`src/rtl/mem_bus_pkg.sv`:
```
// Shared types and constants for the CPU-to-memory bus bridge.
// The optional posted-write behaviour is selected in the bridge with MEM_BRIDGE_WPOST_EN.
package mem_bus_pkg;

   localparam int BUS_ADDR_W = 32;
   localparam int BUS_DATA_W = 32;

   // Returned to the CPU when memory never answers, so a stalled fetch decodes as a harmless NOP
   localparam logic [BUS_DATA_W-1:0] NOP_INSTR = 32'h0000_0013;

   typedef enum logic [1:0] {
      IDLE = 2'd0,
      REQ  = 2'd1,
      WAIT = 2'd2,
      RESP = 2'd3
   } bridge_state_e;

   typedef struct packed {
      logic                  we;
      logic                  sel;
      logic [BUS_ADDR_W-1:0] adr;
      logic [BUS_DATA_W-1:0] wdata;
   } mem_req_t;

   // Split a CPU address into {region flag, memory address}; the region bit is cleared in the address
   function automatic logic [BUS_ADDR_W:0] decode_addr(input logic [BUS_ADDR_W-1:0] adr);
      return {adr[BUS_ADDR_W-1], 1'b0, adr[BUS_ADDR_W-2:0]};
   endfunction

endpackage

```
`src/rtl/bridge_timeout_ctr.sv`:
```
// Wait-cycle counter for the bus bridge.
// Counts enabled cycles after a clear and flags the cycle in which the limit is reached.
module bridge_timeout_ctr #(
   parameter int LIMIT = 255,
   parameter int W     = 8
) (
   input  logic clk,
   input  logic reset,
   input  logic clear,
   input  logic en,
   output logic at_limit
);

   localparam logic [W-1:0] LAST = W'(LIMIT - 1);

   logic [W-1:0] count;

   // Count enabled cycles, restarting on clear and holding once the limit cycle is reached
   always_ff @(posedge clk or negedge reset) begin
      if (!reset) begin
         count <= '0;
      end else if (clear) begin
         count <= '0;
      end else if (en && !at_limit) begin
         count <= count + W'(1);
      end
   end

   assign at_limit = (count == LAST);

endmodule

```
`src/rtl/mem_bus_bridge.sv`:
```
// CPU memory port to valid/ready memory bridge.
// Turns single-cycle CPU read/write enables into a registered request/response
// transaction, stalls the CPU through cpu_ready, and raises a sticky bus_err
// when memory does not answer within TMO_CYC wait cycles.
// Build option MEM_BRIDGE_WPOST_EN: writes are posted (CPU released one cycle
// after capture, the memory transaction finishes in the background).
module mem_bus_bridge
   import mem_bus_pkg::*;
#(
   parameter int ADDR_W  = 32,
   parameter int DATA_W  = 32,
   parameter int TMO_CYC = 255,
   parameter int TMO_W   = 8
) (
   input  logic              clk,
   input  logic              reset,
   input  logic [ADDR_W-1:0] cpu_adr,
   input  logic [DATA_W-1:0] cpu_wdata,
   input  logic              cpu_rd_en,
   input  logic              cpu_wr_en,
   output logic [DATA_W-1:0] cpu_rdata,
   output logic              cpu_ready,
   output logic              mem_req_valid,
   input  logic              mem_req_ready,
   output logic              mem_req_we,
   output logic              mem_req_sel,
   output logic [ADDR_W-1:0] mem_req_adr,
   output logic [DATA_W-1:0] mem_req_wdata,
   input  logic              mem_rsp_valid,
   input  logic [DATA_W-1:0] mem_rsp_rdata,
   output logic              bus_err
);

   localparam logic [1:0] ST_IDLE = IDLE;
   localparam logic [1:0] ST_REQ  = REQ;
   localparam logic [1:0] ST_WAIT = WAIT;
   localparam logic [1:0] ST_RESP = RESP;

   logic [1:0]        state;
   logic [1:0]        state_nxt;
   logic [1:0]        wait_exit;
   mem_req_t          req;
   logic [DATA_W-1:0] rdata_q;
   logic              bus_err_q;
   logic              capture;
   logic              in_wait;
   logic              tmo_at_limit;

   assign capture = (state == ST_IDLE) && (cpu_rd_en || cpu_wr_en);
   assign in_wait = (state == ST_WAIT);

   bridge_timeout_ctr #(
      .LIMIT(TMO_CYC),
      .W    (TMO_W)
   ) u_tmo (
      .clk     (clk),
      .reset   (reset),
      .clear   (!in_wait),
      .en      (in_wait && !mem_rsp_valid),
      .at_limit(tmo_at_limit)
   );

`ifdef MEM_BRIDGE_WPOST_EN
   logic post_ack;

   // A posted write has already released the CPU, so its completion returns straight to IDLE
   assign wait_exit = req.we ? ST_IDLE : ST_RESP;

   // One-cycle early acknowledge to the CPU for every captured write
   always_ff @(posedge clk or negedge reset) begin
      if (!reset) begin
         post_ack <= 1'b0;
      end else begin
         post_ack <= capture && cpu_wr_en;
      end
   end

   assign cpu_ready = (state == ST_RESP) || post_ack;
`else
   assign wait_exit = ST_RESP;
   assign cpu_ready = (state == ST_RESP);
`endif

   // Next-state decode: a response or an expired wait both leave WAIT
   always_comb begin
      state_nxt = state;
      case (state)
         ST_IDLE: if (cpu_rd_en || cpu_wr_en) state_nxt = ST_REQ;
         ST_REQ:  if (mem_req_ready) state_nxt = ST_WAIT;
         ST_WAIT: if (mem_rsp_valid || tmo_at_limit) state_nxt = wait_exit;
         ST_RESP: state_nxt = ST_IDLE;
         default: state_nxt = ST_IDLE;
      endcase
   end

   // State register; reset drops any transaction in flight at once
   always_ff @(posedge clk or negedge reset) begin
      if (!reset) begin
         state <= ST_IDLE;
      end else begin
         state <= state_nxt;
      end
   end

   // Capture the CPU request only in IDLE so later CPU activity cannot disturb the bus
   always_ff @(posedge clk or negedge reset) begin
      if (!reset) begin
         req <= '0;
      end else if (capture) begin
         req.we             <= cpu_wr_en;
         {req.sel, req.adr} <= decode_addr(cpu_adr);
         req.wdata          <= cpu_wdata;
      end
   end

   // Latch the read data (zero for writes) or the NOP fallback and sticky error on timeout
   always_ff @(posedge clk or negedge reset) begin
      if (!reset) begin
         rdata_q   <= '0;
         bus_err_q <= 1'b0;
      end else if (in_wait) begin
         if (mem_rsp_valid) begin
            rdata_q <= req.we ? '0 : mem_rsp_rdata;
         end else if (tmo_at_limit) begin
            rdata_q   <= NOP_INSTR;
            bus_err_q <= 1'b1;
         end
      end
   end

   assign mem_req_valid = (state == ST_REQ);
   assign mem_req_we    = req.we;
   assign mem_req_sel   = req.sel;
   assign mem_req_adr   = req.adr;
   assign mem_req_wdata = req.wdata;
   assign cpu_rdata     = rdata_q;
   assign bus_err       = bus_err_q;

endmodule

```
`config.mk`:
```
export PLATFORM = asap7
export DESIGN_NAME = mem_bus_bridge
export DESIGN_NICKNAME = d
export VERILOG_FILES = /design/src/rtl/mem_bus_pkg.sv /design/src/rtl/bridge_timeout_ctr.sv /design/src/rtl/mem_bus_bridge.sv
export SDC_FILE = /design/constraint.sdc
export NUM_CORES = 1
export LEC_CHECK = 0
export BUFFER_PORTS_ARGS = -buffer_cell BUFx2_ASAP7_75t_R
export CORE_MARGIN = 1
export CORE_UTILIZATION = 47
export CORNER = WC
export CTS_BUF_LIST = BUFx4_ASAP7_75t_R
export DETAILED_ROUTE_END_ITERATION = 10
export PLACE_DENSITY = 0.77
export REMOVE_ABC_BUFFERS = 1
export SLEW_MARGIN = 40
export SYNTH_ARGS = -nofsm -noshare
export SYNTH_HDL_FRONTEND = slang
export SYNTH_SLANG_ARGS = --single-unit
```
`constraint.sdc`:
```
# times in ps, capacitances in fF
create_clock -name clk -period 415 [get_ports clk]
set_input_delay 62.25 -clock clk [delete_from_list [all_inputs] [get_ports clk]]
set_output_delay 62.25 -clock clk [all_outputs]
set_load 2 [all_outputs]
```
=== Word level (Yosys, flattened, before mapping) ===
Cells that the tools add are included.

* Flip-flop bits (word level): 108
* Latch bits: 0
* Bits in writable memories: 0
* Memory bits (read-only): 0
* Input port bits: 102
* Output and inout bits: 101
* Memories: 0

* Add/sub/neg operators: 1
* $mul: 0
* Divide/modulo/power cells: 0
* Magnitude comparators: 0
* Eq/ne operators: 8
* Shift operators: 0
* Multiplexer cells: 9
* Bitwise operators: 1
* Reductions and logical operators: 12

{| class="wikitable"
|+ Operators with widths
! kind !! count
|-
| 2-to-1 mux 32 bit || 3
|-
| 2-to-1 mux 8 bit || 2
|-
| adder 8 x 1 -> 8 bit, second input constant || 1
|-
| equality test 8 bit, second input constant || 1
|-
| != test 2 x 1 -> 1 bit, second input constant || 4
|-
| case mux 2 bit (4 select lines) || 1
|-
| 2-to-1 mux 2 bit || 3
|-
| AND reduction 3 bit || 2
|-
| equality test 2 bit, second input constant || 2
|-
| logical AND 1 bit || 3
|-
| equality test 2 x 1 -> 1 bit, second input constant || 1
|-
| logical NOT 1 bit || 2
|-
| logical NOT 2 bit || 1
|-
| logical OR 1 bit || 2
|-
| AND reduction 2 bit || 1
|-
| nonzero test 2 bit || 1
|-
| inverter 1 bit || 1
|}

=== Logic depth before layout (Yosys ltp) ===
Gate-level depths: netlist of run 1.

* Word-level depth: 5
* Gate-level depth with buffers: 6
* Gate-level depth less buffers: 4

=== Cells and area by module ===
Synthesis of run 1 repeated with hierarchy kept, for this count alone.

* Cell total of the unflattened synthesis: 485
* Area total of the unflattened synthesis: 71.661 µm²

{| class="wikitable"
|+ By module, submodules not included
! module !! times used !! cells each !! area each (µm²) !! sequential area each (µm²)
|-
| mem_bus_bridge || 1 || 444 || 65.595 || 37.908
|-
| bridge_timeout_ctr || 1 || 41 || 6.065 || 3.033
|}

=== Least setup slack after synthesis of run 1 ===
No wires, ideal clock.

* Path type: register to register
* Start point: register u_tmo.count[2]
* End point: register rdata_q[0] (netlist: cpu_rdata[0])
* Library setup time: 37.1 ps
* Arrival time: 364.3 ps
* Data required time: 377.9 ps
* Path slack: 13.5 ps
* Stages on the path, launching flop included: 6
* Path buffers: 1
* Clock period less this slack: 401.5 ps
* Cells stage by stage: DFFASRHQNx1 OR4x1 OR5x1 AO21x2 BUFx6f AOI21x1

* Cells in the longest elaborated chain, start to end: 3

{| class="wikitable"
|+ RTL lines
! element !! RTL line !! source
|-
| start, declared || bridge_timeout_ctr.sv:16 || <nowiki>logic [W-1:0] count;</nowiki>
|-
| start signal, assigned || bridge_timeout_ctr.sv:25 || <nowiki>count <= count + W'(1);</nowiki>
|-
| equality test 8 bit || bridge_timeout_ctr.sv:29 || <nowiki>assign at_limit = (count == LAST);</nowiki>
|-
| nonzero test 2 bit (no source line) || n/a ||
|-
| AND reduction 2 bit (no source line) || n/a ||
|-
| end signal, assigned || mem_bus_bridge.sv:123 || <nowiki>rdata_q <= req.we ? '0 : mem_rsp_rdata;</nowiki>
|-
| end, declared || mem_bus_bridge.sv:43 || <nowiki>logic [DATA_W-1:0] rdata_q;</nowiki>
|}

Every way passes these cells.
A chain may end at the register's enable or synchronous reset.

=== Worst setup path after layout of run 1 ===
* Start point: register u_tmo.count[3]
* End point: register bus_err_q (netlist: bus_err)

* Cells in the longest elaborated chain, start to end: 2

{| class="wikitable"
|+ RTL lines
! element !! RTL line !! source
|-
| equality test 8 bit || bridge_timeout_ctr.sv:29 ||
|-
| AND reduction 3 bit (no source line) || n/a ||
|-
| end signal, assigned || mem_bus_bridge.sv:120 || <nowiki>bus_err_q <= 1'b0;</nowiki>
|-
| end signal, assigned || mem_bus_bridge.sv:126 || <nowiki>bus_err_q <= 1'b1;</nowiki>
|-
| end, declared || mem_bus_bridge.sv:44 || <nowiki>logic bus_err_q;</nowiki>
|}

Every way passes these cells.

==> impl_metrics.tcl, run 1 <==
set metrics [dict create \
    grt_pass1_vias 5470 \
    slowest_stage "DFFASRHQNx1" \
    ios 203 \
    hpwl_um 1190 \
    cts_buffer_depth 2 \
    worst_pin_slew_ps 169 \
    maxCapViolCount 0 \
    drt_wl_total_um 1660 \
    core_area_um2 148 \
    report.final.slew_viol_count 0 \
    path_cells "OR4x1 > OR5x1 > BUFx2 > OR3x1 > NAND2x1" \
    fillers 739 \
    synth_commonest_cells "INVx1 (111), DFFASRHQNx1 (108), AO21x1 (68)" \
    worstPathRequired_ps 481 \
    layoutNonFillerInstCount 959 \
    ant_nets 0 \
    synth_area_um2 70.9 \
    portBuffers 201 \
    drc 0 \
    wl_m3_um 716 \
    hold_path.class "input port to asynchronous set/reset pin" \
    clockRootBuffer "BUFx4" \
    synth_warnings 1 \
    placed_cells 871 \
    grt_max_degree 67 \
    cts_tree "built" \
    p_leak_uw 0.912 \
    initial_utilization_pct 47.8 \
    ys_seq_area_share_pct 57.8 \
    grt_pass1_wl_um 2670 \
    setup_viol 0 \
    syn_inst 489 \
    numCtsBuffers 9 \
    synthDistinctLibCells 27 \
    area_delta_synth_final_pct 38.8 \
    synth_most_common_cell "INVx1" \
    netlist_top_cells_area "DFFASRHQNx1 (58%), AO21x1 (8.4%), NOR2x1 (8.1%)" \
    start_kind "register" \
    tns_ps 0 \
    dieArea_um2 204 \
    drive_gt1_share_pct 40.4 \
    clkTransAtPathRegs_ps 45 \
    final_hold_viol_count 0 \
    final_util_pct 66.3 \
    yosys.area.top_type "DFFASRHQNx1" \
    firstDrtPassIters 3 \
    crit_type "register to register" \
    gp_congestion 0.554 \
    dr.max_layer_used "M5" \
    worstPathArrival_ps 469 \
    irDropWorstVdd_v 0.00354 \
    async_flop_share_pct 100 \
    fmax_mhz 2480 \
    die_x_um 14.3 \
    crit_path_max_fanout 4 \
    clkLatencyLatePin_ps 97 \
    grt_overflow 0 \
    power_density_nw_per_um2 11100 \
    detailroute.wirelength.m4_um 260 \
    die_y_um 14.3 \
    vias_per_cell 6.02 \
    drtIter0Drc 229 \
    vias 5777 \
    wl_m2_um 597 \
    fin_skew_ps 7.64 \
    cts_sinks 108 \
    fin_crit_ps 403 \
    yosys_register_bits 108 \
    num_rows 45 \
    slew_headroom_pct 47.3 \
    grt_setup_unrepaired "no" \
    cp_slowest_stage_delay_ps 101 \
    crit_path_end_kind "register" \
    cts.htree.levels 3 \
    yosysTopAreaCellShare_pct 57.8 \
    fin_nets 967 \
    timing.final.crit_share_pct 97.2 \
    antenna_cells 0 \
    syn-mean-instance-area_um2 0.145 \
    grt_use_total_pct 9.97 \
    synth_flop_cell "DFFASRHQNx1" \
    status "complete, no violations" \
    wl_per_cell_um 1.73 \
]
[per-layer routing]
| layer | global-route usage, % | vias to the layer above |
|---|---|---|
| M7 | 0 | - |
| M6 | 0 | 0 |
| M5 | 3.99 | 0 |
| M4 | 4.03 | 84 |
| M3 | 17.6 | 508 |
| M2 | 24.0 | 3013 |
| M1 | - | 2172 |
[flip-flops by register name (all words and copies together), names as in the netlist]
register,flops
mem_req_adr,31
u_tmo.count,8
bus_err,1
cpu_rdata,32
mem_req_sel,1
state,2
mem_req_we,1
mem_req_wdata,32
[placed cells by master, fill, tap and decap left out, drive strengths merged, types with 3 or more instances in the layout]
master     count
OR4            3
AND4          30
INV          117
NAND2          5
AOI21          4
OR3            5
OR5            3
BUF          298
NOR2          66
DFFASRHQN    108
AND2           4
TIEHI        108
OA211          4
AO21          97
AND3           6
[final timing paths]
kind	start	to	slack, ps	cells past startpoint
worst max-delay path	u_tmo.count[3]$_DFFE_PN0P_	bus_err$_DFFE_PN0P_	12	5
worst min-delay path	reset	mem_req_adr[20]$_DFFE_PN0P_	8	2
worst max register to register	u_tmo.count[3]$_DFFE_PN0P_	bus_err$_DFFE_PN0P_	12	5
worst min register to register	bus_err$_DFFE_PN0P_	bus_err$_DFFE_PN0P_	82	1
max in group asynchronous	reset	mem_req_wdata[27]$_DFFE_PN0P_	252	3
min in group clk	mem_rsp_rdata[10]	cpu_rdata[10]$_DFFE_PN0P_	9	3
[critical path, delay by kind of cell (launching register included)]
family                 cells  cell delay (ps)
DFF                        1              101
and+or+nand+nor            4              224
buffers and inverters      1               47
[power breakdown]
group / leakage, uW / total, uW / switching (uW) / internal (uW)
Combinational: 0.650 / 550 / 293 / 256
Clock: 0.0205 / 109 / 73.9 / 34.8
Sequential: 0.242 / 437 / 63.3 / 373
[cell type report]
cell class	instances	area (um2)	area share, %
clock buffer	9	0.919	0.934
clock inverter	6	0.408	0.415
inverter	111	4.87	4.95
multi-input combinational	237	22.3	22.7
sequential	108	40.9	41.6
tap	90	2.62	2.67
tie	109	4.77	4.85
timing repair buffer	289	21.5	21.8
[metrics by stage]
stage	worst slack, ps	hold slack [ps]	total power [uW]	cell area [um2]
2_1_floorplan	-221	34.0	805	72.8
3_3_place_gp	3.33	81.5	969	91.6
3_5_place_dp	-4.38	81.7	976	91.6
4_1_cts	3.13	3.80	1090	97.9
5_1_grt	3.16	0.0496	1140	98.3
6_report	11.8	7.54	1100	98.3
[cells by family after synthesis]
kind of cell    count (synthesis)  share of synthesized area [%]
simple gates                  124                           16.2
flops                         108                           57.8
xor+xnor                        3                          0.679
buf+inv                       143                           10.7
other cells                     2                          0.123
compound gates                109                           14.5
[repair_timing]
item	in CTS	in global routing
endpoints found under the hold margin	105	3
setup buffers	1	2
hold buffers	66	3
gates resized for setup	1	1
setup endpoints to repair	31	3
cloned	1	0
No activity file was read; power rests on OpenSTA's default activity.
==> run 2: changes to the inputs <==
--- a/config.mk
+++ b/config.mk
@@ -12,6 +12,7 @@
 export CTS_BUF_LIST = BUFx4_ASAP7_75t_R
 export DETAILED_ROUTE_END_ITERATION = 10
 export PLACE_DENSITY = 0.77
+export RECOVER_POWER = 50
 export REMOVE_ABC_BUFFERS = 1
 export SLEW_MARGIN = 40
 export SYNTH_ARGS = -nofsm -noshare
==> impl_metrics.tcl, run 2 (synthesized netlist as in run 1, its figures left out) <==
set metrics [dict create \
    firstDrtPassIters 3 \
    grt_setup_unrepaired "no" \
    fmax_mhz 2480 \
    maxCapViolCount 0 \
    power_density_nw_per_um2 11200 \
    placed_cells 871 \
    finalInstanceArea_um2 98.2 \
    wl_per_cell_um 1.73 \
    ios 203 \
    whs_ps 9.15 \
    crit_path_end_kind "register" \
    internal_power_uw 664 \
    vias 5765 \
    ff_latch_area_um2 40.9 \
    initial_utilization_pct 47.8 \
    pwr-share-seq_pct 39.9 \
    crit_type "register to register" \
    fin_skew_ps 7.64 \
    status "complete, no violations" \
    layout_common_cells "BUFx2 (285), INVx1 (110), DFFASRHQNx1 (108), TIEHIx1 (108), AO21x1 (68)" \
    wl_m3_um 717 \
    drt_wl_total_um 1660 \
    worstPathRequired_ps 481 \
    grt_overflow 0 \
    setup_viol 0 \
    clkPwrFrac_pct 9.9 \
    area_delta_synth_final_pct 38.5 \
    num_rows 45 \
    dpl-instance-area_um2 91.6 \
    timing.final.crit_share_pct 97.1 \
    cts.htree.levels 3 \
    irDropWorstVdd_v 0.00354 \
    p_comb_share_pct 50.1 \
    cts_tree "built" \
    clkTransAtPathRegs_ps 45 \
    detailroute.wirelength.m4_um 256 \
    fin_crit_ps 403 \
    antenna_cells 0 \
    slew_headroom_pct 13.6 \
    numCtsBuffers 9 \
    ant_nets 0 \
    portBuffers 201 \
    p_switching_uw 430 \
    grt_pass1_vias 5470 \
    wl_m2_um 601 \
    layoutNonFillerInstCount 959 \
    cts_buffer_depth 2 \
    final_util_pct 66.2 \
    clkLatencyLatePin_ps 97 \
    grt_use_total_pct 9.97 \
    fillers 738 \
    dieArea_um2 204 \
    vias_per_cell 6.01 \
    multi_input_area_um2 22.3 \
    grt_pass1_wl_um 2670 \
    hpwl_um 1190 \
    drc 0 \
    p_leak_uw 0.908 \
    final_hold_viol_count 0 \
    worst_slack_ps 12.0 \
    hold_path.class "input port to register" \
    die_x_um 14.3 \
    fin_nets 967 \
    cts_sinks 108 \
    worst_pin_slew_ps 276 \
    crit_path_max_fanout 4 \
    dr.max_layer_used "M5" \
    final_common_cell "BUFx2" \
    preCtsSetupSlack_ps -4.38 \
    drive_gt1_share_pct 40.4 \
    drtIter0Drc 225 \
    worstPathArrival_ps 469 \
    start_kind "register" \
    clockRootBuffer "BUFx4" \
    die_y_um 14.3 \
    grt_max_degree 67 \
    report.final.slew_viol_count 0 \
    switching_share_pct 39.3 \
    gp_congestion 0.554 \
    core_area_um2 148 \
]
==> run 2: cell types whose count changed in the layout (fill, tap and decap cells not counted) <==
cell / change
BUFx2: +3
BUFx6f: -2
BUFx4: -1
==> run 2: final cells by class <==
| type | count | share of cell area (%) |
|---|---|---|
| Clock buffer | 9 | 0.936 |
| Sequential cell | 108 | 41.7 |
| Multi-Input combinational cell | 237 | 22.7 |
| Tap cell | 90 | 2.67 |
| Tie cell | 109 | 4.86 |
| Inverter | 111 | 4.96 |
| Timing Repair Buffer | 289 | 21.7 |
| Clock inverter | 6 | 0.416 |
==> run 2: stage by stage <==
stage          total power [uW]  TNS, ps
2_1_floorplan               805   -13318
3_3_place_gp                969        0
3_5_place_dp                976    -79.6
4_1_cts                    1090        0
5_1_grt                    1140        0
6_report                   1100        0
==> run 2: repair_timing <==
action                     4_1_cts  5_1_grt
hold buffers                    66        3
resized for setup                1        1
hold endpoints to repair       105        3
setup endpoints to repair       31        3
gates cloned                     1        0
setup buffers                    1        2
==> run 2: critical path, cell delays in order (launching register included) <==
cell and delay, ps:
DFFASRHQNx1 101, OR4x1 64, OR5x1 92, BUFx2 47
OR3x1 50, NAND2x1 18
==> run 2: path summary, 6_finish.rpt <==
kind	endpoint	cells past startpoint	slack [ps]	from
max reg2reg	bus_err$_DFFE_PN0P_	5	12	u_tmo.count[3]$_DFFE_PN0P_
max in group asynchronous	mem_req_wdata[27]$_DFFE_PN0P_	3	116	reset
min in group asynchronous	mem_req_adr[20]$_DFFE_PN0P_	2	36	reset
min reg2reg	bus_err$_DFFE_PN0P_	1	82	bus_err$_DFFE_PN0P_
min	cpu_rdata[10]$_DFFE_PN0P_	3	9	mem_rsp_rdata[10]
max	bus_err$_DFFE_PN0P_	5	12	u_tmo.count[3]$_DFFE_PN0P_
==> run 2: power by group through the flow <==
stage               Clock (uW)  Combinational (uW)  Sequential [uW]
floorplan                    0                 359              446
global placement             0                 527              441
detailed placement           0                 533              444
CTS                        111                 545              437
global route               119                 577              444
finish                     109                 549              437
==> run 2: per-layer routing <==
| layer | vias up | global-route usage (%) |
|---|---|---|
| M4 | 84 | 4.03 |
| M3 | 499 | 17.6 |
| M2 | 3010 | 24.0 |
| M1 | 2172 | - |
| M6 | 0 | 0 |
| M5 | 0 | 3.99 |
| M7 | - | 0 |
==> run 3: changes to the inputs <==
--- a/config.mk
+++ b/config.mk
@@ -7,11 +7,11 @@
 export LEC_CHECK = 0
 export BUFFER_PORTS_ARGS = -buffer_cell BUFx2_ASAP7_75t_R
 export CORE_MARGIN = 1
-export CORE_UTILIZATION = 47
+export CORE_UTILIZATION = 50
 export CORNER = WC
 export CTS_BUF_LIST = BUFx4_ASAP7_75t_R
 export DETAILED_ROUTE_END_ITERATION = 10
-export PLACE_DENSITY = 0.77
+export PLACE_DENSITY = 0.79
 export RECOVER_POWER = 50
 export REMOVE_ABC_BUFFERS = 1
 export SLEW_MARGIN = 40
==> constraint.sdc (replaced) <==
# times in ps, capacitances in fF
create_clock -name clk -period 430 [get_ports clk]
set_input_delay 64.5 -clock clk [delete_from_list [all_inputs] [get_ports clk]]
set_output_delay 64.5 -clock clk [all_outputs]
set_load 2 [all_outputs]
==> impl_metrics.tcl, run 3 (synthesized netlist as in run 1, its figures left out) <==
set metrics [dict create \
    area_delta_synth_final_pct 38.3 \
    clockRootBuffer "BUFx4" \
    ios 203 \
    cts_buffer_depth 2 \
    finalInstanceArea_um2 98.0 \
    layout_common_cells "BUFx2 (283), INVx1 (111), DFFASRHQNx1 (108), TIEHIx1 (108), AO21x1 (68)" \
    slowest_stage "DFFASRHQNx1" \
    grt_use_total_pct 10.8 \
    fin_nets 965 \
    dieArea_um2 193 \
    final_hold_viol_count 0 \
    grt_setup_unrepaired "no" \
    hpwl_um 1200 \
    fillers 657 \
    wl_m3_um 746 \
    vias_per_cell 6.21 \
    status "complete, no violations" \
    whs_ps 10.5 \
    wl_per_cell_um 1.80 \
    ant_nets 0 \
    die_x_um 13.9 \
    irDropWorstVdd_v 0.00467 \
    report.final.slew_viol_count 0 \
    maxCapViolCount 0 \
    core_area_um2 137 \
    detailroute.wirelength.m4_um 296 \
    fmax_mhz 2370 \
    die_y_um 13.9 \
    cp_top_family "simple AND/OR/NAND/NOR gates" \
    worst_pin_slew_ps 281 \
    grt_pass1_wl_um 2710 \
    fin_skew_ps 7.00 \
    grt_pass1_vias 5409 \
    antenna_cells 0 \
    worstPathArrival_ps 514 \
    clkTransAtPathRegs_ps 44 \
    crit_path_end_kind "register" \
    crit_path_max_fanout 16 \
    drc 0 \
    slew_headroom_pct 12.2 \
    portBuffers 201 \
    worstPathRequired_ps 522 \
    drive_gt1_share_pct 40.2 \
    worstPathBufferInverterCount 2 \
    p_leak_uw 0.911 \
    initial_utilization_pct 51.6 \
    fin_crit_ps 422 \
    drt_wl_total_um 1710 \
    numCtsBuffers 9 \
    grt_max_degree 71 \
    vias 5928 \
    crit_type "register to register" \
    cts_tree "built" \
    timing.final.crit_share_pct 98.2 \
    dpl-instance-area_um2 91.3 \
    dr.max_layer_used "M5" \
    final_common_cell "BUFx2" \
    grt_overflow 0 \
    cts.htree.levels 3 \
    setup_viol 0 \
    cts_sinks 108 \
    cp_slowest_stage_delay_ps 104 \
    clkLatencyLatePin_ps 96 \
    power_density_nw_per_um2 10800 \
    num_rows 43 \
    wl_m2_um 593 \
    path_cells "OR4x1 > OR5x1 > AO21x2 > BUFx6f > BUFx6f > AO21x2" \
    gp_congestion 0.587 \
    post_cts_resized 0 \
    drtIter0Drc 225 \
    start_kind "register" \
    firstDrtPassIters 3 \
    hold_path.class "input port to register" \
]
## run 3: timing repair
action / in CTS / in global routing
hold buffers: 65 / 1
setup buffers: 1 / 4
endpoints found under the hold margin: 105 / 1
endpoints found under the setup margin: 1 / 16
pin swaps: 0 / 1
## run 3: report_power, final
group | switching, uW | total, uW | leakage [uW] | internal, uW
sequential | 61.2 | 422 | 0.242 | 361
combinational | 284 | 532 | 0.648 | 247
clock | 72.1 | 108 | 0.0215 | 36.4
## run 3: worst paths after layout
path                                            start  cells past startpoint  slack (ps)                           end
setup / recovery           u_tmo.count[2]$_DFFE_PN0P_                      6           8     cpu_rdata[23]$_DFFE_PN0P_
hold reg to reg                   bus_err$_DFFE_PN0P_                      1          82           bus_err$_DFFE_PN0P_
max in group asynchronous                       reset                      3         129     cpu_rdata[29]$_DFFE_PN0P_
hold / removal                           cpu_wdata[5]                      4          11  mem_req_wdata[5]$_DFFE_PN0P_
min in group asynchronous                       reset                      2          46   mem_req_adr[20]$_DFFE_PN0P_
setup reg to reg           u_tmo.count[2]$_DFFE_PN0P_                      6           8     cpu_rdata[23]$_DFFE_PN0P_
## run 3: cell type report
cell class / count / area [um2] / share of cell area, %
Clock buffer: 10 / 1.02 / 1.04
Clock inverter: 6 / 0.379 / 0.387
Inverter: 111 / 4.86 / 4.95
Multi-Input combinational cell: 236 / 22.2 / 22.7
Sequential cell: 108 / 40.9 / 41.8
Tap cell: 86 / 2.51 / 2.56
Tie cell: 109 / 4.77 / 4.86
Timing Repair Buffer: 288 / 21.3 / 21.8
## run 3: per-layer routing
metal | up-vias | track usage, %
M1 | 2167 | -
M2 | 3108 | 25.3
M6 | 0 | 0
M7 | - | 0
M3 | 567 | 19.0
M4 | 86 | 5.81
M5 | 0 | 3.90
## run 3: per-stage QoR
stage | cells | power [uW] | setup slack [ps] | setup TNS [ps] | utilization [%]
after floorplan | 564 | 777 | -206 | -12358 | -
after global placement | 865 | 932 | 17.0 | 0 | 66.5
after detailed placement | 865 | 942 | 9.98 | 0 | 66.5
after CTS | 947 | 1060 | 4.05 | 0 | 71.0
after global routing | 954 | 1100 | 0.940 | 0 | 71.4
final | 954 | 1060 | 7.61 | 0 | 71.4
## run 3: tightest hold or removal path: stages
cell and delay (ps):
BUFx2 24, INVx1 12, NAND2x1 12, OA21x2 23
